This design was run with modified .lib files in place of the original ASAP7 PDK's. Gate delays, capacitances and power were changed (see the excerpt below), so these are not the results of the original ASAP7. The PDK's .lef, .gds and wire RC files are unchanged.

<file path="config.mk">
export PLATFORM = asap7
export DESIGN_NAME = pipeline_hazard_unit
export DESIGN_NICKNAME = d
export VERILOG_FILES = /design/src/rtl/pipeline_pkg.sv /design/src/rtl/hazard_cmp.sv /design/src/rtl/pipeline_hazard_unit.sv
export SDC_FILE = /design/constraint.sdc
export NUM_CORES = 1
export LEC_CHECK = 0
export ABC_AREA = 1
export BC_NLDM_LIB_FILES = /design/modified/asap7sc7p5t_AO_RVT_FF_nldm_211120.lib /design/modified/asap7sc7p5t_INVBUF_RVT_FF_nldm_220122.lib /design/modified/asap7sc7p5t_OA_RVT_FF_nldm_211120.lib /design/modified/asap7sc7p5t_SIMPLE_RVT_FF_nldm_211120.lib /design/modified/asap7sc7p5t_SEQ_RVT_FF_nldm_220123.lib
export BUFFER_PORTS_ARGS = -buffer_cell BUFx2_ASAP7_75t_R
export CAP_MARGIN = 25
export CORE_MARGIN = 1
export CORE_UTILIZATION = 56
export CORNER = BC
export DETAILED_ROUTE_END_ITERATION = 10
export PLACE_DENSITY = 0.82
export SYNTH_ARGS = -nofsm -noshare
export SYNTH_HDL_FRONTEND = slang
export SYNTH_HIERARCHICAL = 1
export SYNTH_MINIMUM_KEEP_SIZE = 0
export SYNTH_SLANG_ARGS = --single-unit
</file>
<file path="constraint.sdc">
# times in ps, capacitances in fF
create_clock -name Clk -period 270 [get_ports Clk]
set_input_delay 0 -clock Clk [delete_from_list [all_inputs] [get_ports Clk]]
set_output_delay 0 -clock Clk [all_outputs]
set_load 2 [all_outputs]
</file>
<file path="src/rtl/pipeline_pkg.sv">
// Shared encodings for the 5-stage pipeline interlock/flush controller.
package pipeline_pkg;

    localparam int unsigned REG_W = 5;
    localparam logic [REG_W-1:0] REG_ZERO = 5'd0;

    typedef enum logic [1:0] {
        ST_RUN   = 2'b00,
        ST_STALL = 2'b01,
        ST_FLUSH = 2'b10
    } state_e;

    // Which pipeline-control case wins this cycle, highest priority first.
    typedef enum logic [2:0] {
        PC_NONE   = 3'd0,
        PC_BRANCH = 3'd1,
        PC_JR     = 3'd2,
        PC_HAZARD = 3'd3,
        PC_JUMP   = 3'd4
    } prio_e;

endpackage

</file>
<file path="src/rtl/hazard_cmp.sv">
// RAW check of one ID source register against the in-flight EX/MEM/WB destinations.
module hazard_cmp
    import pipeline_pkg::*;
#(
    parameter int WB_BYPASS = 1
) (
    input  logic [REG_W-1:0] src_i,
    input  logic             uses_i,
    input  logic             ex_we_i,
    input  logic [REG_W-1:0] ex_wr_i,
    input  logic             mem_we_i,
    input  logic [REG_W-1:0] mem_wr_i,
    input  logic             wb_we_i,
    input  logic [REG_W-1:0] wb_wr_i,
    output logic             hit_o
);

    logic ex_hit;
    logic mem_hit;
    logic wb_hit;

    assign ex_hit  = ex_we_i  && (ex_wr_i  == src_i);
    assign mem_hit = mem_we_i && (mem_wr_i == src_i);
    // With a write-before-read register file the WB result is already visible.
    assign wb_hit  = (WB_BYPASS == 0) && wb_we_i && (wb_wr_i == src_i);

    assign hit_o = uses_i && (src_i != REG_ZERO) && (ex_hit || mem_hit || wb_hit);

endmodule

</file>
<file path="src/rtl/pipeline_hazard_unit.sv">
// Interlock/flush controller: priority logic, FSM, saturating counters and stall watchdog.
module pipeline_hazard_unit
    import pipeline_pkg::*;
#(
    parameter int WB_BYPASS = 1,
    parameter int MAX_STALL = 8,
    parameter int CNT_W     = 16
) (
    input  logic             Clk,
    input  logic             Reset,
    input  logic [4:0]       ID_Rs,
    input  logic [4:0]       ID_Rt,
    input  logic             ID_UsesRs,
    input  logic             ID_UsesRt,
    input  logic             ID_Jump,
    input  logic             EX_Jr,
    input  logic             MEM_PCSrc,
    input  logic             EX_RegWrite,
    input  logic [4:0]       EX_WriteReg,
    input  logic             MEM_RegWrite,
    input  logic [4:0]       MEM_WriteReg,
    input  logic             WB_RegWrite,
    input  logic [4:0]       WB_WriteReg,
    output logic             PCWrite,
    output logic             IFID_Write,
    output logic             IFID_Flush,
    output logic             IDEX_Flush,
    output logic             EXMEM_Flush,
    output logic [1:0]       State,
    output logic [CNT_W-1:0] StallCnt,
    output logic [CNT_W-1:0] FlushCnt,
    output logic             StallErr
);

    localparam logic [CNT_W-1:0] CNT_ONE  = 1;
    localparam logic [7:0]       WD_LIMIT = 8'(MAX_STALL);
    localparam logic [7:0]       WD_ONE   = 8'd1;

    logic       rs_hit;
    logic       rt_hit;
    logic       hazard;
    prio_e      prio;
    state_e     state_q, state_d;
    logic [CNT_W-1:0] stall_cnt_q, stall_cnt_d;
    logic [CNT_W-1:0] flush_cnt_q, flush_cnt_d;
    logic [7:0] wd_q, wd_d;
    logic       err_q, err_d;
    logic       stall_inc;
    logic       flush_inc;

    hazard_cmp #(.WB_BYPASS(WB_BYPASS)) u_cmp_rs (
        .src_i(ID_Rs), .uses_i(ID_UsesRs),
        .ex_we_i(EX_RegWrite), .ex_wr_i(EX_WriteReg),
        .mem_we_i(MEM_RegWrite), .mem_wr_i(MEM_WriteReg),
        .wb_we_i(WB_RegWrite), .wb_wr_i(WB_WriteReg),
        .hit_o(rs_hit)
    );

    hazard_cmp #(.WB_BYPASS(WB_BYPASS)) u_cmp_rt (
        .src_i(ID_Rt), .uses_i(ID_UsesRt),
        .ex_we_i(EX_RegWrite), .ex_wr_i(EX_WriteReg),
        .mem_we_i(MEM_RegWrite), .mem_wr_i(MEM_WriteReg),
        .wb_we_i(WB_RegWrite), .wb_wr_i(WB_WriteReg),
        .hit_o(rt_hit)
    );

    assign hazard = rs_hit || rt_hit;

    always_comb begin
        prio = PC_NONE;
        if (MEM_PCSrc)    prio = PC_BRANCH;
        else if (EX_Jr)   prio = PC_JR;
        else if (hazard)  prio = PC_HAZARD;
        else if (ID_Jump) prio = PC_JUMP;
    end

    always_comb begin
        PCWrite     = 1'b1;
        IFID_Write  = 1'b1;
        IFID_Flush  = 1'b0;
        IDEX_Flush  = 1'b0;
        EXMEM_Flush = 1'b0;
        case (prio)
            PC_BRANCH: begin
                IFID_Flush  = 1'b1;
                IDEX_Flush  = 1'b1;
                EXMEM_Flush = 1'b1;
            end
            PC_JR: begin
                IFID_Flush = 1'b1;
                IDEX_Flush = 1'b1;
            end
            PC_HAZARD: begin
                PCWrite    = 1'b0;
                IFID_Write = 1'b0;
                IDEX_Flush = 1'b1;
            end
            PC_JUMP:  IFID_Flush = 1'b1;
            default: ;
        endcase
        if (Reset) begin
            PCWrite     = 1'b0;
            IFID_Write  = 1'b0;
            IFID_Flush  = 1'b1;
            IDEX_Flush  = 1'b1;
            EXMEM_Flush = 1'b1;
        end
    end

    // Every state shares the same transition rules; the state only records the last cycle's case.
    always_comb begin
        state_d = ST_RUN;
        case (state_q)
            ST_RUN, ST_STALL, ST_FLUSH: begin
                if (prio == PC_BRANCH || prio == PC_JR) state_d = ST_FLUSH;
                else if (prio == PC_HAZARD)             state_d = ST_STALL;
                else                                    state_d = ST_RUN;
            end
            default: state_d = ST_RUN;
        endcase
    end

    assign stall_inc = (prio == PC_HAZARD);
    assign flush_inc = (prio == PC_BRANCH) || (prio == PC_JR) || (prio == PC_JUMP);

    always_comb begin
        stall_cnt_d = stall_cnt_q;
        flush_cnt_d = flush_cnt_q;
        if (stall_inc && stall_cnt_q != '1) stall_cnt_d = stall_cnt_q + CNT_ONE;
        if (flush_inc && flush_cnt_q != '1) flush_cnt_d = flush_cnt_q + CNT_ONE;
        wd_d = '0;
        if (stall_inc) wd_d = (wd_q == WD_LIMIT) ? wd_q : wd_q + WD_ONE;
        err_d = err_q || (wd_d == WD_LIMIT);
    end

    always_ff @(posedge Clk) begin
        if (Reset) begin
            state_q     <= ST_RUN;
            stall_cnt_q <= '0;
            flush_cnt_q <= '0;
            wd_q        <= '0;
            err_q       <= 1'b0;
        end else begin
            state_q     <= state_d;
            stall_cnt_q <= stall_cnt_d;
            flush_cnt_q <= flush_cnt_d;
            wd_q        <= wd_d;
            err_q       <= err_d;
        end
    end

    assign State    = state_q;
    assign StallCnt = stall_cnt_q;
    assign FlushCnt = flush_cnt_q;
    assign StallErr = err_q;

endmodule
</file>
<file path="asap7_excerpts/config.mk">
# From asap7/config.mk (excerpt)
# A value set with ?= is a default, which the design's own settings replace.
export DONT_USE_CELLS          = *x1p*_ASAP7* *xp*_ASAP7*
export DONT_USE_CELLS          += SDF* ICG*
export MIN_ROUTING_LAYER       ?= M2
export MIN_CLK_ROUTING_LAYER   ?= M4
export MAX_ROUTING_LAYER       ?= M7
</file>
<file path="asap7_excerpts/tech.lef">
# From asap7/lef/asap7_tech_1x_201209.lef (excerpt)
LAYER M2
  TYPE ROUTING ;
  DIRECTION HORIZONTAL ;
  WIDTH 0.018 ;
  PITCH 0.045 0.036 ;
END M2
LAYER M3
  TYPE ROUTING ;
  DIRECTION VERTICAL ;
  PITCH 0.036 ;
  WIDTH 0.018 ;
END M3
LAYER M4
  TYPE ROUTING ;
  DIRECTION HORIZONTAL ;
  PITCH 0.048 ;
  WIDTH 0.024 ;
END M4
LAYER M5
  TYPE ROUTING ;
  DIRECTION VERTICAL ;
  PITCH 0.048 ;
  WIDTH 0.024 ;
END M5
LAYER M6
  TYPE ROUTING ;
  DIRECTION HORIZONTAL ;
  PITCH 0.064 ;
  WIDTH 0.032 ;
END M6
LAYER M7
  TYPE ROUTING ;
  DIRECTION VERTICAL ;
  PITCH 0.064 ;
  WIDTH 0.032 ;
  TYPE ROUTING ;
  DIRECTION VERTICAL ;
END M7
# From asap7/lef/asap7sc7p5t_28_R_1x_220121a.lef (excerpt)
SITE asap7sc7p5t
  CLASS CORE ;
  SIZE 0.054 BY 0.270 ;
END asap7sc7p5t
</file>
<file path="asap7_excerpts/setRC.tcl">
# From asap7/setRC.tcl (excerpt)
# kohm/um and fF/um, for estimates until the routed wires are extracted.
set_layer_rc -layer M2 -resistance 4.62311E-02 -capacitance 1.84542E-01
set_layer_rc -layer M3 -resistance 3.63251E-02 -capacitance 1.53955E-01
set_layer_rc -layer M4 -resistance 2.03083E-02 -capacitance 1.89434E-01
set_layer_rc -layer M5 -resistance 1.93005E-02 -capacitance 1.71593E-01
set_layer_rc -layer M6 -resistance 1.18619E-02 -capacitance 1.76146E-01
set_layer_rc -layer M7 -resistance 1.25311E-02 -capacitance 1.47030E-01
set_wire_rc -signal -resistance 3.23151E-02 -capacitance 1.73323E-01
set_wire_rc -clock -resistance 5.13971E-02 -capacitance 1.44549E-01
</file>
<file path="asap7_excerpts/modified/cells.lib">
/* modified .lib (not the original values) */
/* Excerpt of the modified library that the flow read. It holds, for a selection of cell families,
   the type with the most instances after synthesis (run 1). It also covers part of the worst setup
   path after synthesis (run 1). Some of that path's arcs have their delay table, with only the
   index points near the path's slews and loads. Further tables are examples, with their first few
   index points only. All files have the units and conditions of the first. Everything else is left
   out. */
/* /design/modified/asap7sc7p5t_AO_RVT_FF_nldm_211120.lib (modified) */
library (asap7sc7p5t_AO_RVT_FF_nldm_211120) {
  delay_model : table_lookup;
  capacitive_load_unit (1,ff);
  leakage_power_unit : "1pW";
  time_unit : "1ps";
  voltage_unit : "1V";
  nom_voltage : 0.77;
  lu_table_template (delay_template_7x7_x1) {
    variable_1 : input_net_transition;
    variable_2 : total_output_net_capacitance;
  }
  cell (AOI21x1_ASAP7_75t_R) {
    area : 0.11664;
    leakage_power () {
      value : 73.5213;
    }
    pin (Y) {
      direction : output;
      function : "(!A1 * !B) + (!A2 * !B)";
      timing () {
        related_pin : "A1";
        timing_sense : negative_unate;
        timing_type : combinational;
        cell_rise (delay_template_7x7_x1) {
          index_1 ("5, 10");
          index_2 ("0.36, 0.72");
          values ( \
            "7.22145, 8.47529", \
            "8.3591, 9.75299" \
          );
        }
      }
    }
    pin (A1) {
      direction : input;
      capacitance : 1.01663;
      rise_capacitance : 1.00309;
      fall_capacitance : 1.01663;
    }
    pin (A2) {
      direction : input;
      capacitance : 0.893611;
      rise_capacitance : 0.892849;
      fall_capacitance : 0.893611;
    }
    pin (B) {
      direction : input;
      capacitance : 1.01813;
      rise_capacitance : 1.01813;
      fall_capacitance : 1.01609;
    }
  }
}
/* /design/modified/asap7sc7p5t_INVBUF_RVT_FF_nldm_220122.lib (modified) */
library (asap7sc7p5t_INVBUF_RVT_FF_nldm_211120) {
  lu_table_template (delay_template_7x7_x1) {
    variable_1 : input_net_transition;
    variable_2 : total_output_net_capacitance;
  }
  cell (BUFx2_ASAP7_75t_R) {
    area : 0.0729;
    leakage_power () {
      value : 63.4944;
    }
    pin (Y) {
      direction : output;
      function : "A";
      timing () {
        related_pin : "A";
        timing_sense : positive_unate;
        timing_type : combinational;
        cell_rise (delay_template_7x7_x1) {
          index_1 ("5, 10, 20");
          index_2 ("1.44, 2.88, 5.76");
          values ( \
            "13.8596, 16.3575, 20.7867", \
            "15.525, 18.0165, 22.4483", \
            "18.4763, 20.9522, 25.3729" \
          );
        }
      }
    }
    pin (A) {
      direction : input;
      capacitance : 0.536649;
      rise_capacitance : 0.536649;
      fall_capacitance : 0.536337;
    }
  }
  cell (INVx1_ASAP7_75t_R) {
    area : 0.04374;
    leakage_power () {
      value : 37.8348;
    }
    pin (Y) {
      direction : output;
      function : "!A";
    }
    pin (A) {
      direction : input;
      capacitance : 0.608507;
      rise_capacitance : 0.608473;
      fall_capacitance : 0.608507;
    }
  }
  cell (INVx6_ASAP7_75t_R) {
    area : 0.11664;
    pin (Y) {
      direction : output;
      function : "!A";
      timing () {
        related_pin : "A";
        timing_sense : negative_unate;
        timing_type : combinational;
        cell_rise (delay_template_7x7_x1) {
          index_1 ("40, 80");
          index_2 ("5.76, 11.52, 23.04");
          values ( \
            "23.3476, 32.2782, 45.7295", \
            "31.2734, 43.2621, 60.9138" \
          );
        }
      }
    }
    pin (A) {
      direction : input;
      capacitance : 3.44121;
      rise_capacitance : 3.44121;
      fall_capacitance : 3.43918;
    }
  }
}
/* /design/modified/asap7sc7p5t_OA_RVT_FF_nldm_211120.lib (modified) */
library (asap7sc7p5t_OA_RVT_FF_nldm_211120) {
  lu_table_template (delay_template_7x7_x1) {
    variable_1 : input_net_transition;
    variable_2 : total_output_net_capacitance;
  }
  power_lut_template (power_template_7x7_x1) {
    variable_1 : input_transition_time;
    variable_2 : total_output_net_capacitance;
  }
  cell (OAI21x1_ASAP7_75t_R) {
    area : 0.11664;
    leakage_power () {
      value : 86.0801;
    }
    pin (Y) {
      direction : output;
      function : "(!A1 * !A2) + (!B)";
      timing () {
        related_pin : "A1";
        timing_sense : negative_unate;
        timing_type : combinational;
        cell_rise (delay_template_7x7_x1) {
          index_1 ("5, 10, 20");
          index_2 ("0.72, 1.44");
          values ( \
            "9.68261, 12.1159", \
            "11.5945, 13.9896", \
            "14.7852, 17.7476" \
          );
        }
      }
      internal_power () {
        related_pin : "B";
        when : "(!A1 * A2)";
        rise_power (power_template_7x7_x1) {
          index_1 ("5, 10");
          index_2 ("0.72, 1.44");
          values ( \
            "0.381081, 0.38845", \
            "0.372253, 0.3767" \
          );
        }
      }
    }
    pin (A1) {
      direction : input;
      capacitance : 1.00376;
      rise_capacitance : 1.00376;
      fall_capacitance : 0.992185;
    }
    pin (A2) {
      direction : input;
      capacitance : 0.873925;
      rise_capacitance : 0.872864;
      fall_capacitance : 0.873925;
    }
    pin (B) {
      direction : input;
      capacitance : 1.1169;
      rise_capacitance : 1.1164;
      fall_capacitance : 1.1169;
    }
  }
}
/* /design/modified/asap7sc7p5t_SIMPLE_RVT_FF_nldm_211120.lib (modified) */
library (asap7sc7p5t_SIMPLE_RVT_FF_nldm_250407) {
  lu_table_template (delay_template_7x7) {
    variable_1 : input_net_transition;
    variable_2 : total_output_net_capacitance;
  }
  power_lut_template (power_template_7x7) {
    variable_1 : input_transition_time;
    variable_2 : total_output_net_capacitance;
  }
  cell (AND2x2_ASAP7_75t_R) {
    area : 0.08748;
    cell_leakage_power : 71.2838;
    leakage_power () {
      value : 71.2838;
    }
    pin (Y) {
      direction : output;
      function : "(A * B)";
    }
    pin (A) {
      direction : input;
      capacitance : 0.571182;
      rise_capacitance : 0.571182;
      fall_capacitance : 0.559778;
    }
    pin (B) {
      direction : input;
      capacitance : 0.582781;
      rise_capacitance : 0.5819;
      fall_capacitance : 0.582781;
    }
  }
  cell (AND4x2_ASAP7_75t_R) {
    area : 0.11664;
    pin (Y) {
      direction : output;
      function : "(A * B * C * D)";
      timing () {
        related_pin : "A";
        timing_sense : positive_unate;
        timing_type : combinational;
        cell_rise (delay_template_7x7) {
          index_1 ("20, 40, 80");
          index_2 ("5.76, 11.52");
          values ( \
            "36.2378, 45.2048", \
            "41.1713, 50.1566", \
            "47.9713, 57.1183" \
          );
        }
      }
    }
    pin (A) {
      direction : input;
      capacitance : 0.663416;
      rise_capacitance : 0.662326;
      fall_capacitance : 0.663416;
    }
    pin (B) {
      direction : input;
      capacitance : 0.619778;
      rise_capacitance : 0.619778;
      fall_capacitance : 0.608743;
    }
    pin (C) {
      direction : input;
      capacitance : 0.617481;
      rise_capacitance : 0.617481;
      fall_capacitance : 0.606088;
    }
    pin (D) {
      direction : input;
      capacitance : 0.635389;
      rise_capacitance : 0.635389;
      fall_capacitance : 0.62304;
    }
  }
  cell (NAND2x1_ASAP7_75t_R) {
    area : 0.08748;
    cell_leakage_power : 51.8462;
    leakage_power () {
      value : 51.8462;
    }
    pin (Y) {
      direction : output;
      function : "(!A) + (!B)";
    }
    pin (A) {
      direction : input;
      capacitance : 0.906343;
      rise_capacitance : 0.906343;
      fall_capacitance : 0.87806;
    }
    pin (B) {
      direction : input;
      capacitance : 0.907662;
      rise_capacitance : 0.90631;
      fall_capacitance : 0.907662;
    }
  }
  cell (NAND2x2_ASAP7_75t_R) {
    area : 0.1458;
    pin (Y) {
      direction : output;
      function : "(!A) + (!B)";
      timing () {
        related_pin : "A";
        timing_sense : negative_unate;
        timing_type : combinational;
        cell_fall (delay_template_7x7) {
          index_1 ("20, 40, 80");
          index_2 ("2.88, 5.76, 11.52");
          values ( \
            "15.5812, 21.1896, 31.2082", \
            "18.5725, 25.3108, 36.7476", \
            "21.6178, 30.5435, 44.6042" \
          );
        }
      }
    }
    pin (A) {
      direction : input;
      capacitance : 1.76324;
      rise_capacitance : 1.76324;
      fall_capacitance : 1.7104;
    }
    pin (B) {
      direction : input;
      capacitance : 1.86628;
      rise_capacitance : 1.86308;
      fall_capacitance : 1.86628;
    }
  }
  cell (NOR2x1_ASAP7_75t_R) {
    area : 0.08748;
    cell_leakage_power : 55.9649;
    leakage_power () {
      value : 55.9649;
    }
    pin (Y) {
      direction : output;
      function : "(!A * !B)";
      internal_power () {
        related_pin : "B";
        rise_power (power_template_7x7) {
          index_1 ("5, 10");
          index_2 ("0.72, 1.44");
          values ( \
            "0.641055, 0.65587", \
            "0.624583, 0.636869" \
          );
        }
      }
    }
    pin (A) {
      direction : input;
      capacitance : 1.15481;
      rise_capacitance : 1.11592;
      fall_capacitance : 1.15481;
    }
    pin (B) {
      direction : input;
      capacitance : 1.17044;
      rise_capacitance : 1.17044;
      fall_capacitance : 1.16836;
    }
  }
  cell (NOR3x2_ASAP7_75t_R) {
    area : 0.2916;
    pin (Y) {
      direction : output;
      function : "(!A * !B * !C)";
      timing () {
        related_pin : "B";
        timing_sense : negative_unate;
        timing_type : combinational;
        cell_rise (delay_template_7x7) {
          index_1 ("10, 20, 40");
          index_2 ("2.88, 5.76");
          values ( \
            "11.555, 15.3811", \
            "13.505, 17.7105", \
            "16.1421, 21.1146" \
          );
        }
      }
    }
    pin (A) {
      direction : input;
      capacitance : 3.0745;
      rise_capacitance : 3.0745;
      fall_capacitance : 3.06335;
    }
    pin (B) {
      direction : input;
      capacitance : 3.00557;
      rise_capacitance : 2.90047;
      fall_capacitance : 3.00557;
    }
    pin (C) {
      direction : input;
      capacitance : 2.78979;
      rise_capacitance : 2.67642;
      fall_capacitance : 2.78979;
    }
  }
  cell (OR4x1_ASAP7_75t_R) {
    area : 0.10206;
    cell_leakage_power : 83.9968;
    leakage_power () {
      value : 83.9968;
    }
    pin (Y) {
      direction : output;
      function : "(A) + (B) + (C) + (D)";
      timing () {
        related_pin : "A";
        timing_sense : positive_unate;
        timing_type : combinational;
        cell_rise (delay_template_7x7) {
          index_1 ("5, 10, 20");
          index_2 ("0.72, 1.44");
          values ( \
            "12.6871, 15.3066", \
            "14.4998, 17.1225", \
            "16.9987, 19.6736" \
          );
        }
      }
    }
    pin (A) {
      direction : input;
      capacitance : 0.794885;
      rise_capacitance : 0.794885;
      fall_capacitance : 0.79301;
    }
    pin (B) {
      direction : input;
      capacitance : 0.74251;
      rise_capacitance : 0.728594;
      fall_capacitance : 0.74251;
    }
    pin (C) {
      direction : input;
      capacitance : 0.740924;
      rise_capacitance : 0.725596;
      fall_capacitance : 0.740924;
    }
    pin (D) {
      direction : input;
      capacitance : 0.762836;
      rise_capacitance : 0.746171;
      fall_capacitance : 0.762836;
    }
  }
  cell (XOR2x2_ASAP7_75t_R) {
    area : 0.16038;
    cell_leakage_power : 190.841;
    leakage_power () {
      value : 190.841;
    }
    pin (Y) {
      direction : output;
      function : "(A * !B) + (!A * B)";
      timing () {
        related_pin : "A";
        timing_sense : non_unate;
        timing_type : combinational;
        cell_rise (delay_template_7x7) {
          index_1 ("5, 10, 20");
          index_2 ("1.44, 2.88, 5.76");
          values ( \
            "33.5634, 37.3197, 43.7141", \
            "35.6954, 39.4577, 45.8508", \
            "39.4032, 43.1687, 49.5658" \
          );
        }
      }
    }
    pin (A) {
      direction : input;
      capacitance : 1.21491;
      rise_capacitance : 1.12084;
      fall_capacitance : 1.21491;
    }
    pin (B) {
      direction : input;
      capacitance : 1.31972;
      rise_capacitance : 1.31972;
      fall_capacitance : 1.31174;
    }
  }
}
/* /design/modified/asap7sc7p5t_SEQ_RVT_FF_nldm_220123.lib (modified) */
library (asap7sc7p5t_SEQ_RVT_FF_nldm_220123) {
  lu_table_template (delay_template_7x7) {
    variable_1 : input_net_transition;
    variable_2 : total_output_net_capacitance;
  }
  power_lut_template (passive_power_template_7x1) {
    variable_1 : input_transition_time;
  }
  cell (DFFHQNx1_ASAP7_75t_R) {
    area : 0.2916;
    leakage_power () {
      value : 146.177;
    }
    pin (QN) {
      direction : output;
      function : "IQN";
      timing () {
        related_pin : "CLK";
        timing_sense : non_unate;
        timing_type : rising_edge;
        cell_fall (delay_template_7x7) {
          index_1 ("5, 10");
          index_2 ("2.88, 5.76");
          values ( \
            "62.7639, 76.1425", \
            "65.0734, 78.4505" \
          );
        }
      }
    }
    pin (CLK) {
      direction : input;
      capacitance : 0.605532;
      rise_capacitance : 0.600241;
      fall_capacitance : 0.605532;
      internal_power () {
        when : "(!D * !QN)";
        fall_power (passive_power_template_7x1) {
          index_1 ("5, 10");
          values ( \
            "0.481759, 0.47787" \
          );
        }
      }
    }
    pin (D) {
      direction : input;
      capacitance : 0.720766;
      rise_capacitance : 0.720766;
      fall_capacitance : 0.718337;
    }
    ff (IQN,IQNN) {
      clocked_on : "CLK";
      next_state : "!D";
    }
  }
}
</file>
Results with the modified .lib:
* Word-level counts from Yosys, hierarchy flattened
Index checks and enable logic that the tools add are counted.
** Word-level totals
- Output and inout port bits :: 40
- Flip-flop bits (word level) :: 43
- Word-level logic and storage cells :: 64
** Operators by class
- Eq/ne operators :: 14
- Bitwise gates (word level) :: 1
- $add $sub $neg :: 3
- Multiplexer cells :: 16
- Reduce and logical (&&, ||, !) cells :: 24
** Operators by type and width (count)
- adder 16 x 1 -> 16 bit (second input constant) :: 2
- != test 16 bit (second input constant) :: 2
- equality test 5 bit :: 4
- equality test 8 x 4 -> 1 bit (second input constant) :: 2
- 2-to-1 mux 8 bit :: 2
- 2-to-1 mux 3 bit :: 4
- OR reduction 3 bit :: 4
- logical AND 1 bit :: 10
- nonzero test 5 bit :: 2
- 2-to-1 mux 1 bit :: 9
- adder 8 x 1 -> 8 bit (second input constant) :: 1
- equality test 3 x 2 -> 1 bit (second input constant) :: 2
- logical OR 1 bit :: 6
- equality test 3 x 1 -> 1 bit (second input constant) :: 1
- equality test 3 bit (second input constant) :: 1
- equality test 2 x 1 -> 1 bit (second input constant) :: 1
- equality test 2 bit (second input constant) :: 1
- logical NOT 2 bit :: 1
- 2-to-1 mux 2 bit :: 1
- OR reduction 2 bit :: 1
- inverter 1 bit :: 1

* Logic depth before layout (Yosys ltp)
Gate-level depths: netlist (run 1).
- Depth after elaboration :: 12
- Gate-level depth with buffers :: 15
- Depth with buffers taken out :: 14

* Modules after synthesis
Netlist (run 1), hierarchy kept.
** By module, submodules not included
- pipeline_hazard_unit :: cells an instance 328, area each 39.235 um2, seq. area each 12.539 um2, instances 1
- hazard_cmp :: cells an instance 45, area each 4.170 um2, seq. area each 0.000 um2, instances 2

* Worst setup path after synthesis (run 1)
Ideal clock, no wire load.
- Path type :: register to register
- Start point :: register stall_cnt_q[2] (netlist: StallCnt[2])
- End point :: register stall_cnt_q[1] (netlist: StallCnt[1])
- Cell stages (with the launch flop) :: 8
- Clock period less this slack :: 247.3 ps
- Arrival :: 224.8 ps
- Required time :: 247.5 ps
- Slack :: 22.7 ps
- Buffers on the path :: 0
- Setup time :: 22.5 ps
- Cell sequence :: DFFHQNx1 -> INVx6 -> NAND2x2 -> NOR3x2 -> AND4x2 -> NOR2x2 -> AND2x2 -> NOR2x1
** Between the ends
- Cells in the longest elaborated chain, start to end :: 2
** Ends and longest elaborated chain
- start: declaration :: RTL line pipeline_hazard_unit.sv:44 : logic [CNT_W-1:0] stall_cnt_q, stall_cnt_d;
- start signal: assignment :: RTL line pipeline_hazard_unit.sv:145 : stall_cnt_q <= stall_cnt_d;
- != test 16 bit :: RTL line pipeline_hazard_unit.sv:129 : if (stall_inc && stall_cnt_q != '1) stall_cnt_d = stall_cnt_q + CNT_ONE;
- logical AND 1 bit :: RTL line pipeline_hazard_unit.sv:129
No other way between the ends.
A chain may end at the register's enable or synchronous reset.

* Worst setup path after layout (run 1)
- Start point :: register stall_cnt_q[2] (netlist: StallCnt[2])
- End point :: register stall_cnt_q[0] (netlist: StallCnt[0])
The elaborated chain is that of the path after synthesis.

* Use of the excerpt's cells after synthesis (run 1)
** Instances and area
- NOR2x1 :: count 105, area of all instances 9.185 um2
- INVx1 :: count 45, area of all instances 1.968 um2
- DFFHQNx1 :: count 43, area of all instances 12.539 um2
- AND2x2 :: count 43, area of all instances 3.762 um2
- OAI21x1 :: count 39, area of all instances 4.549 um2
- AOI21x1 :: count 27, area of all instances 3.149 um2
- NAND2x1 :: count 19, area of all instances 1.662 um2
- BUFx2 :: count 10, area of all instances 0.729 um2
- XOR2x2 :: count 3, area of all instances 0.481 um2
- NAND2x2 :: count 3, area of all instances 0.437 um2
- OR4x1 :: count 3, area of all instances 0.306 um2
- NOR3x2 :: count 1, area of all instances 0.292 um2
- AND4x2 :: count 1, area of all instances 0.117 um2
- INVx6 :: count 1, area of all instances 0.117 um2
- other types (16) :: count 75, area of all instances 8.281 um2
- total :: count 418, area of all instances 47.575 um2

* Slew, load and delay along the worst setup path after synthesis (run 1)
Ideal clock, no wire load.
** Launch
- Path type :: register to register
- Launch clock arrival :: 0.0 ps
** Arc by arc
- DFFHQNx1 :: arc CLK -> QN, edge in and out rise -> fall, slew at the input 0.0 ps, load capacitance 4.88 fF, cell delay 69.7 ps, output arrival 69.7 ps
- INVx6 :: arc A -> Y, edge in and out fall -> rise, slew at the input 51.5 ps, load capacitance 5.40 fF, cell delay 25.0 ps, output arrival 94.7 ps
- NAND2x2 :: arc A -> Y, edge in and out rise -> fall, slew at the input 30.4 ps, load capacitance 5.89 fF, cell delay 23.6 ps, output arrival 118.3 ps
- NOR3x2 :: arc B -> Y, edge in and out fall -> rise, slew at the input 32.7 ps, load capacitance 4.63 fF, cell delay 18.0 ps, output arrival 136.4 ps
- AND4x2 :: arc A -> Y, edge in and out rise -> rise, slew at the input 24.2 ps, load capacitance 7.61 fF, cell delay 40.2 ps, output arrival 176.5 ps
- NOR2x2 :: arc B -> Y, edge in and out rise -> fall, slew at the input 30.7 ps, load capacitance 7.04 fF, cell delay 19.6 ps, output arrival 196.1 ps
- AND2x2 :: arc A -> Y, edge in and out fall -> fall, slew at the input 27.6 ps, load capacitance 1.15 fF, cell delay 21.4 ps, output arrival 217.5 ps
- NOR2x1 :: arc A -> Y, edge in and out fall -> rise, slew at the input 7.1 ps, load capacitance 0.72 fF, cell delay 7.3 ps, output arrival 224.8 ps
** End of the path
- Arrival :: 224.8 ps
- Required time :: 247.5 ps
- Slack :: 22.7 ps

Results with the modified .lib:
==> qor.yml, run 1 <==
drc_errors: 0
cts.sinks: 43
ios: 75
setup_viol: 0
numCtsBuffers: 5
clock_path_buffers: 2
fin_skew_ps: 4.57
critical_path_arrival_ps: 296
port_buffers: 68
ctsHtreeMaxLevel: 2
ys_types: 30
yosysWarnings: 34
multi_input_area_um2: 30.4
worstSetupStartpointType: "register"
period_share_pct: 96.9
path_clk_slew_ps: 39
max_slew_margin_pct: 74.3
cp_slowest_stage_delay_ps: 84
ys_async_sr_fraction_pct: 0
ant_nets: 0
powerDensity_mw_per_mm2: 7020
firstDrtPassIters: 4
initial_core_util_pct: 58.2
grt_pass1_vias: 3447
wl_m4_um: 72
outcome: "finished clean"
syn_avg_cell_area_um2: 0.114
drtIter0Drc: 25
final_util_pct: 68.2
grt.total_usage_pct: 8.43
tritoncts: "built"
via_count: 3423
worstPathRequired_ps: 304
wl_per_cell_um: 1.44
routedLengthm2_um: 314
area_growth_pct: 17.3
hold_class: "input port to register"
worstMarginPinSlew_ps: 82.3
final_cell_mix: "105 x NOR2x1, 81 x BUFx2, 45 x INVx1"
finalCriticalPeriod_ps: 262
tns_ps: 0
n_antenna_cell: 0
finalHoldViolCount: 0
synth_top_flop_cell: "DFFHQNx1"
clk_latency_ps: 46
rsz0062_at_grt: "no"
drt_wl_total_um: 815
synth_nets: 453
cts_resized: 0
max-vdd-ir-drop_mv: 2.40
avgViaCountPerCell: 6.05
slowest_stage: "DFFHQNx1"
post-dp-hpwl_um: 681
die_area_um2: 126
path_max_fanout: 9
fmax_mhz: 3820
core-area_um2: 81.8
cp_cell_sequence: "INVx6 -> NAND2x2 -> NOR3x2 -> AND4x2 -> BUFx3 -> OAI21x1 -> AOI21x1"
drv_cap: 0
fillers: 472
place_congestion: 0.536
yosysSeqAreaShare_pct: 26.4
final_common_cell: "NOR2x1"
grt_overflow: 0
p_leak_uw: 0.0328
syn-cell-area_um2: 47.6
wl_m3_um: 396
drive_gt1_share_pct: 37.0
die_height_um: 11.2
clockRootBuffer: "BUFx2"
rows: 33
crit_type: "register to register"
finalNetCount: 534
cts_setup_buffers: 0
grt_start_max_net_pins: 34
chipWidth_um: 11.2
ys_ff_latch: 43
syn-instance-count: 418
grt_pass1_wl_um: 1410
regArea_um2: 12.5
final_max_slew_viol_count: 0
worst_setup_path_end_kind: "register"
[through the flow]
stage | area [um^2] | hold slack [ps] | std cells | power (uW) | setup slack [ps]
4_1_cts | 55.8 | 0.575 | 566 | 394 | 9.21
3_3_place_gp | 54.2 | 25.0 | 550 | 247 | 16.5
5_1_grt | 55.8 | 1.69 | 566 | 403 | 0.348
3_5_place_dp | 54.2 | 25.4 | 550 | 249 | 12.5
6_report | 55.8 | 1.45 | 566 | 392 | 8.30
2_1_floorplan | 47.6 | 19.3 | 418 | 225 | 22.7
[cells by family after synthesis]
kind of cell | Yosys count | synth area share, %
and+or+nand+nor | 217 | 43.9
buffers and inverters | 78 | 9.68
AOI/OAI and AO/OA | 77 | 19.0
DFF | 43 | 26.4
xor gates and xnor gates | 3 | 1.01
[sequential cells by signal, summed over array words and instances, names as in the netlist]
signal	flops
wd_q	8
FlushCnt	16
State	2
StallCnt	16
StallErr	1
[synthesized netlist by cell type, types with 4 or more instances]
| cell type | count | area [um^2] |
|---|---|---|
| BUFx2 | 10 | 0.729 |
| INVx2 | 14 | 0.816 |
| NAND3x1 | 4 | 0.642 |
| AND3x1 | 16 | 1.40 |
| DFFHQNx1 | 43 | 12.5 |
| AOI21x1 | 27 | 3.15 |
| OAI21x1 | 39 | 4.55 |
| NOR2x1 | 105 | 9.19 |
| NOR2x2 | 11 | 1.60 |
| INVx1 | 45 | 1.97 |
| NAND2x1 | 19 | 1.66 |
| AO21x1 | 4 | 0.350 |
| AND2x2 | 43 | 3.76 |
| NOR3x1 | 6 | 0.962 |
| AND4x1 | 4 | 0.408 |
[routing by layer]
| metal | up-vias | share of wire (%) | GRT usage, % |
|---|---|---|---|
| M1 | 1462 | - | - |
| M2 | 1785 | 39 | 17.7 |
| M3 | 142 | 49 | 17.6 |
| M4 | 34 | 8.8 | 3.13 |
| M5 | 0 | 3.9 | 2.55 |
| M6 | 0 | 0 | 0 |
| M7 | - | 0 | 0 |
[worst paths after layout]
| check | from | endpoint | slack (ps) | cells past startpoint |
|---|---|---|---|---|
| max | StallCnt[2] | StallCnt[0] | 8 | 7 |
| min reg2reg | FlushCnt[12] | FlushCnt[12] | 68 | 2 |
| min | MEM_PCSrc | State[1] | 1 | 4 |
| max reg2reg | StallCnt[2] | StallCnt[0] | 8 | 7 |
[power breakdown]
group | internal, uW | switching (uW) | total (uW) | leakage (uW)
sequential | 160 | 2.05 | 162 | 0.00686
combinational | 33.8 | 48.6 | 82.4 | 0.0254
clock | 50.4 | 97.3 | 148 | 0.000515
[layout make-up]
cell class | instances | share of cell area [%]
clock buffers | 6 | 1.12
flip-flops and latches | 43 | 22.5
well taps | 66 | 3.45
inverters | 63 | 5.64
clock inverters | 2 | 0.706
repair buffers | 89 | 12.1
multi-input cells | 297 | 54.5
[repair_timing]
action                     CTS  global route
hold endpoints to repair     8             0
setup endpoints to repair    0             0
hold buffers                 8             0
[worst max-delay path, delay by kind of cell (launching register included)]
| family | cells | cell delay (ps) |
|---|---|---|
| compound gates | 2 | 27 |
| buf+inv | 2 | 53 |
| flops | 1 | 84 |
| simple gates | 3 | 81 |
(Power assumes the default switching activity.)
==> run 2, diff against run 1 <==
--- a/config.mk
+++ b/config.mk
@@ -10,10 +10,9 @@
 export BUFFER_PORTS_ARGS = -buffer_cell BUFx2_ASAP7_75t_R
 export CAP_MARGIN = 25
 export CORE_MARGIN = 1
-export CORE_UTILIZATION = 56
+export CORE_UTILIZATION = 40
 export CORNER = BC
 export DETAILED_ROUTE_END_ITERATION = 10
-export PLACE_DENSITY = 0.82
 export SYNTH_ARGS = -nofsm -noshare
 export SYNTH_HDL_FRONTEND = slang
 export SYNTH_HIERARCHICAL = 1
Results with the modified .lib:
==> run 2 against run 1 <==
Flip-flop and latch count did not move. Via count fell by 0.12%. Die area rose by 32%. Cell area rose by 0.13%. Non-clock buffer count fell by 3. Combinational power barely moved. Sequential power barely moved. Clock skew fell by 1.7 ps. Total power rose by 1.6%. Worst setup slack improved by 7.3 ps. Worst hold slack got worse by 1.1 ps. Final cell count rose by 1.9%. Critical path type unchanged. Highest routed layer unchanged.
==> qor.yml, run 2 (synthesis results as in run 1) <==
outcome: "finished clean"  # unchanged
cts_resized: 0  # unchanged
worstMarginPinSlew_ps: 70.8  # was 82.3 ps
numCtsBuffers: 5  # unchanged
tns_ps: 0  # unchanged
path_clk_slew_ps: 22  # was 39 ps
final_util_pct: 47.7  # was 68.2%
rows: 40  # was 33
finalNetCount: 531  # was 534
ant_nets: 0  # unchanged
drv_cap: 0  # unchanged
chipWidth_um: 12.9  # was 11.2 um
regArea_um2: 12.5  # unchanged
p_leak_uw: 0.0326  # was 0.0328 uW
clockRootBuffer: "BUFx4"  # was BUFx2
tritoncts: "built"  # unchanged
dpl_cell_area_um2: 54.6  # was 54.2 um^2
drc_errors: 0  # unchanged
final_cell_mix: "105 x NOR2x1, 73 x BUFx2, 45 x INVx1"  # was 105 x NOR2x1, 81 x BUFx2, 45 x INVx1
finalInstanceArea_um2: 55.9  # was 55.8 um^2
finalCriticalPeriod_ps: 254  # was 262 ps
period_share_pct: 94.2  # was 96.9%
fmax_mhz: 3930  # was 3820 MHz
path_max_fanout: 9  # unchanged
die_area_um2: 167  # was 126 um^2
port_buffers: 68  # unchanged
clock_path_buffers: 2  # unchanged
rsz0062_at_grt: "no"  # unchanged
core-area_um2: 117  # was 81.8 um^2
cp_slowest_stage_delay_ps: 80  # was 84 ps
wl_per_cell_um: 1.47  # was 1.44 um
critical_path_arrival_ps: 290  # was 296 ps
max-vdd-ir-drop_mv: 4.52  # was 2.40 mV
max_slew_margin_pct: 77.9  # was 74.3%
ios: 75  # unchanged
setup_viol: 0  # unchanged
cts.sinks: 43  # unchanged
initial_core_util_pct: 40.6  # was 58.2%
hold_class: "input port to register"  # unchanged
powerDensity_mw_per_mm2: 7130  # was 7020 mW/mm^2
area_growth_pct: 17.4  # was 17.3%
die_height_um: 12.9  # was 11.2 um
reg2reg_slack_ps: 16  # was 8 ps
power_uw: 398  # was 392 uW
crit_type: "register to register"  # unchanged
grt_overflow: 0  # unchanged
drt_wl_total_um: 848  # was 815 um
n_antenna_cell: 0  # unchanged
worst_setup_path_end_kind: "register"  # unchanged
cp.buffers_inverters: 1  # was 2
fillers: 677  # was 472
crit_family: "simple AND/OR/NAND/NOR gates"  # was flip-flops
cp_cell_sequence: "INVx6 -> NAND2x2 -> NOR3x2 -> AND4x2 -> NOR2x2 -> AND2x2 -> NOR2x1"  # was INVx6 -> NAND2x2 -> NOR3x2 -> AND4x2 -> BUFx3 -> OAI21x1 -> AOI21x1
final_max_slew_viol_count: 0  # unchanged
worstSetupStartpointType: "register"  # unchanged
ctsHtreeMaxLevel: 2  # unchanged
clk_latency_ps: 47  # was 46 ps
via_count: 3419  # was 3423
slowest_stage: "DFFHQNx1"  # unchanged
avgViaCountPerCell: 5.93  # was 6.05
firstDrtPassIters: 3  # was 4
grt.total_usage_pct: 6.49  # was 8.43%
fin_skew_ps: 2.83  # was 4.57 ps
finalHoldViolCount: 0  # unchanged
grt_start_max_net_pins: 22  # was 34
final_common_cell: "NOR2x1"  # unchanged
post-dp-hpwl_um: 704  # was 681 um
multi_input_area_um2: 30.4  # unchanged
drtIter0Drc: 25  # unchanged
grt_pass1_wl_um: 1450  # was 1410 um
grt_pass1_vias: 3430  # was 3447
worstPathRequired_ps: 305  # was 304 ps
drive_gt1_share_pct: 36.6  # was 37.0%
place_congestion: 0.523  # was 0.536
-- run 2: cell count changes in the layout (fill, tap and decap cells not counted) --
cell / delta
BUFx6f: +2
INVx3: -1
CKINVDCx5p33: -1
INVx5: +1
BUFx2: -8
BUFx12f: -1
BUFx4: +5
-- run 2: metrics by stage --
step                setup WS (ps)  std cells  hold WS [ps]
finish                       15.6        577         0.381
detailed placement           11.4        564          26.3
floorplan                    22.7        418          19.3
global route                 6.22        577          1.39
CTS                          15.5        576         0.744
global placement             13.9        564          26.4
-- run 2: worst paths after layout --
| kind | start | cells after the start | end |
|---|---|---|---|
| worst max-delay path | StallCnt[2] | 7 | StallCnt[6] |
| worst min-delay path | MEM_PCSrc | 4 | State[1] |
| worst max register to register | StallCnt[2] | 7 | StallCnt[6] |
| worst min register to register | FlushCnt[12] | 2 | FlushCnt[12] |
-- run 2: final cells by class --
class / count / area share (%)
tap: 80 / 4.18
timing repair buffer: 86 / 11.7
clock inverter: 1 / 0.183
inverter: 63 / 5.64
clock buffer: 7 / 1.44
sequential: 43 / 22.4
multi-input combinational: 297 / 54.5
-- run 2: what timing repair did --
item,in CTS,in global routing
hold buffers,4,1
setup endpoints to repair,0,0
setup buffers,0,0
hold endpoints to repair,8,1
-- run 2: worst register-to-register path, delay by kind of cell, from the launching register on --
family,cells,stage delay (ps)
and+or+nand+nor,6,140
buffers and inverters,1,24
DFF,1,80
-- run 2: routing by layer --
| metal | routed length, um | global-route usage [%] | vias to the layer above |
|---|---|---|---|
| M7 | 0 | 0 | - |
| M6 | 0 | 0 | 0 |
| M5 | 34 | 1.81 | 0 |
| M4 | 56 | 2.16 | 48 |
| M3 | 407 | 12.8 | 144 |
| M2 | 349 | 14.9 | 1771 |
| M1 | - | - | 1456 |
-- run 2: where the power goes --
group,internal [uW],switching (uW),total (uW),leakage (uW)
registers,159,2.02,161,0.00686
clock network,62.7,91.8,154,0.000563
logic,33.6,48.9,82.5,0.0252
total,255,143,398,0.0326
==> run 3, diff against run 2 <==
==> constraint.sdc (replaced) <==
# times in ps, capacitances in fF
create_clock -name Clk -period 280 [get_ports Clk]
set_input_delay 0 -clock Clk [delete_from_list [all_inputs] [get_ports Clk]]
set_output_delay 0 -clock Clk [all_outputs]
set_load 2 [all_outputs]
Results with the modified .lib:
==> run 3 against run 2 <==
The run now ends with negative hold slack unresolved. Sequential share of layout area up 0.19 points. Register-to-register slack better by 6 ps. Fmax down 1.5%. Critical path depth unchanged. Flip-flop and latch count unchanged. Clock power down 14%. First-iteration DRC count up 92%. Via count down 3.1%. Combinational power down 3.9%. Final cell count down 0.69%. Utilization down 0.41 points. Critical path type unchanged.
==> qor.yml, run 3 (synthesis results as in run 1) <==
outcome: "finished, violations left"  # was finished clean
violations: "negative hold slack"
port_buffers: 68  # unchanged
routedLengthm2_um: 355  # was 349 um
drv_cap: 0  # unchanged
clk_latency_ps: 47  # about the same
fin_skew_ps: 2.64  # was 2.83 ps
setup_viol: 0  # unchanged
p_leak_uw: 0.0322  # was 0.0326 uW
dpl_cell_area_um2: 54.4  # was 54.6 um^2
pwr-share-comb_pct: 21.5  # was 20.7%
clock_power_share_pct: 36.2  # was 38.8%
hold_class: "input port to register"  # unchanged
finalNetCount: 528  # was 531
path_max_fanout: 11  # was 9
rsz0062_at_grt: "no"  # unchanged
firstDrtPassIters: 3  # unchanged
grt_pass1_vias: 3404  # was 3430
worst_setup_path_end_kind: "register"  # unchanged
cts.sinks: 43  # unchanged
fillers: 652  # was 677
final_common_cell: "NOR2x1"  # unchanged
clock_path_buffers: 2  # unchanged
power_switching_uw: 134  # was 143 uW
drtIter0Drc: 48  # was 25
place_congestion: 0.511  # was 0.523
powerDensity_mw_per_mm2: 6640  # was 7130 mW/mm^2
crit_type: "register to register"  # unchanged
grt_pass1_wl_um: 1420  # was 1450 um
rows: 40  # unchanged
max-vdd-ir-drop_mv: 3.26  # was 4.52 mV
finalCriticalPeriod_ps: 258  # was 254 ps
numCtsBuffers: 5  # unchanged
initial_core_util_pct: 40.6  # unchanged
cts_setup_buffers: 0  # unchanged
finalHoldViolCount: 1  # was 0
drt_wl_total_um: 857  # was 848 um
p_seq_share_pct: 42.2  # was 40.5%
path_clk_slew_ps: 22  # about the same
worstSetupStartpointType: "register"  # unchanged
ant_nets: 0  # unchanged
wl_per_cell_um: 1.50  # was 1.47 um
holdWs_ps: -0.552  # was 0.381 ps
n_antenna_cell: 0  # unchanged
post-dp-hpwl_um: 705  # was 704 um
wl_m3_um: 402  # was 407 um
busiest_layer: "M2"  # unchanged
drive_gt1_share_pct: 36.1  # was 36.6%
tns_ps: 0  # unchanged
ctsHtreeMaxLevel: 2  # unchanged
grt.total_usage_pct: 6.44  # was 6.49%
max_slew_margin_pct: 73.2  # was 77.9%
wl_m4_um: 58  # was 56 um
area_growth_pct: 16.4  # was 17.4%
final_cell_mix: "105 x NOR2x1, 72 x BUFx2, 45 x INVx1"  # was 105 x NOR2x1, 73 x BUFx2, 45 x INVx1
grt_start_max_net_pins: 28  # was 22
intPower_uw: 234  # was 255 uW
use_m4_pct: 2.21  # was 2.16%
grt_util_m3_pct: 13.1  # was 12.8%
cts_resized: 0  # unchanged
reg2reg_slack_ps: 22  # was 16 ps
avgViaCountPerCell: 5.78  # was 5.93
worstMarginPinSlew_ps: 85.8  # was 70.8 ps
final_max_slew_viol_count: 0  # unchanged
worstPathRequired_ps: 317  # was 305 ps
core-area_um2: 117  # unchanged
regArea_um2: 12.5  # unchanged
grt_overflow: 0  # unchanged
drc_errors: 0  # unchanged
via_count: 3314  # was 3419
die_height_um: 12.9  # unchanged
critical_path_arrival_ps: 296  # was 290 ps
clockRootBuffer: "BUFx4"  # unchanged
chipWidth_um: 12.9  # unchanged
multi_input_area_um2: 30.4  # unchanged
tritoncts: "built"  # unchanged
fmax_mhz: 3870  # was 3930 MHz
period_share_pct: 92.3  # was 94.2%
die_area_um2: 167  # unchanged
switching_share_pct: 36.3  # was 35.8%
finalInstanceArea_um2: 55.4  # was 55.9 um^2
m2_usage_pct: 14.0  # was 14.9%
ios: 75  # unchanged
[run 3: power groups by stage]
stage               registers, uW  logic (uW)  clock network [uW]
CTS                           155        80.1                 136
finish                        155        79.3                 133
global placement              162        78.0                   0
detailed placement            162        78.9                   0
floorplan                     162        55.1                   0
global route                  156        83.9                 142
[run 3: cell type report]
class                   count  area share, %
clock buffers               6           1.18
flip-flops and latches     43           22.6
clock inverters             1          0.132
multi-input cells         297           54.9
repair buffers             83           11.2
inverters                  63           5.69
well taps                  80           4.21
[run 3: what timing repair did]
| action | in CTS | in global routing |
|---|---|---|
| hold endpoints to repair | 6 | 0 |
| hold buffers | 4 | 0 |
| setup endpoints to repair | 0 | 0 |
[run 3: path summary, 6_finish.rpt]
check	start	end	cells past startpoint
setup / recovery	StallCnt[2]	StallCnt[1]	7
hold / removal	Reset	StallErr	4
hold reg to reg	FlushCnt[12]	FlushCnt[12]	2
setup reg to reg	StallCnt[2]	StallCnt[1]	7
[run 3: routing by layer]
layer	up-vias	part of all wire, %
M3	115	47
M6	0	0
M2	1700	41
M5	0	4.6
M1	1449	-
M4	50	6.8
M7	-	0
[run 3: worst max-delay path: stages (launching register included)]
cell      delay, ps
DFFHQNx1         79
INVx6            24
NAND2x2          19
NOR3x2           18
AND4x2           49
NOR2x2           25
AND2x2           24
NOR2x1            8
[run 3: through the flow]
| stage | worst slack [ps] | util [%] | total power, uW | cells |
|---|---|---|---|---|
| floorplan | 32.7 | - | 217 | 418 |
| CTS | 21.4 | 47.3 | 371 | 573 |
| global route | 11.0 | 47.3 | 382 | 573 |
| detailed placement | 15.0 | 46.4 | 241 | 562 |
| finish | 21.7 | 47.3 | 368 | 573 |
| global placement | 17.4 | 46.4 | 240 | 562 |
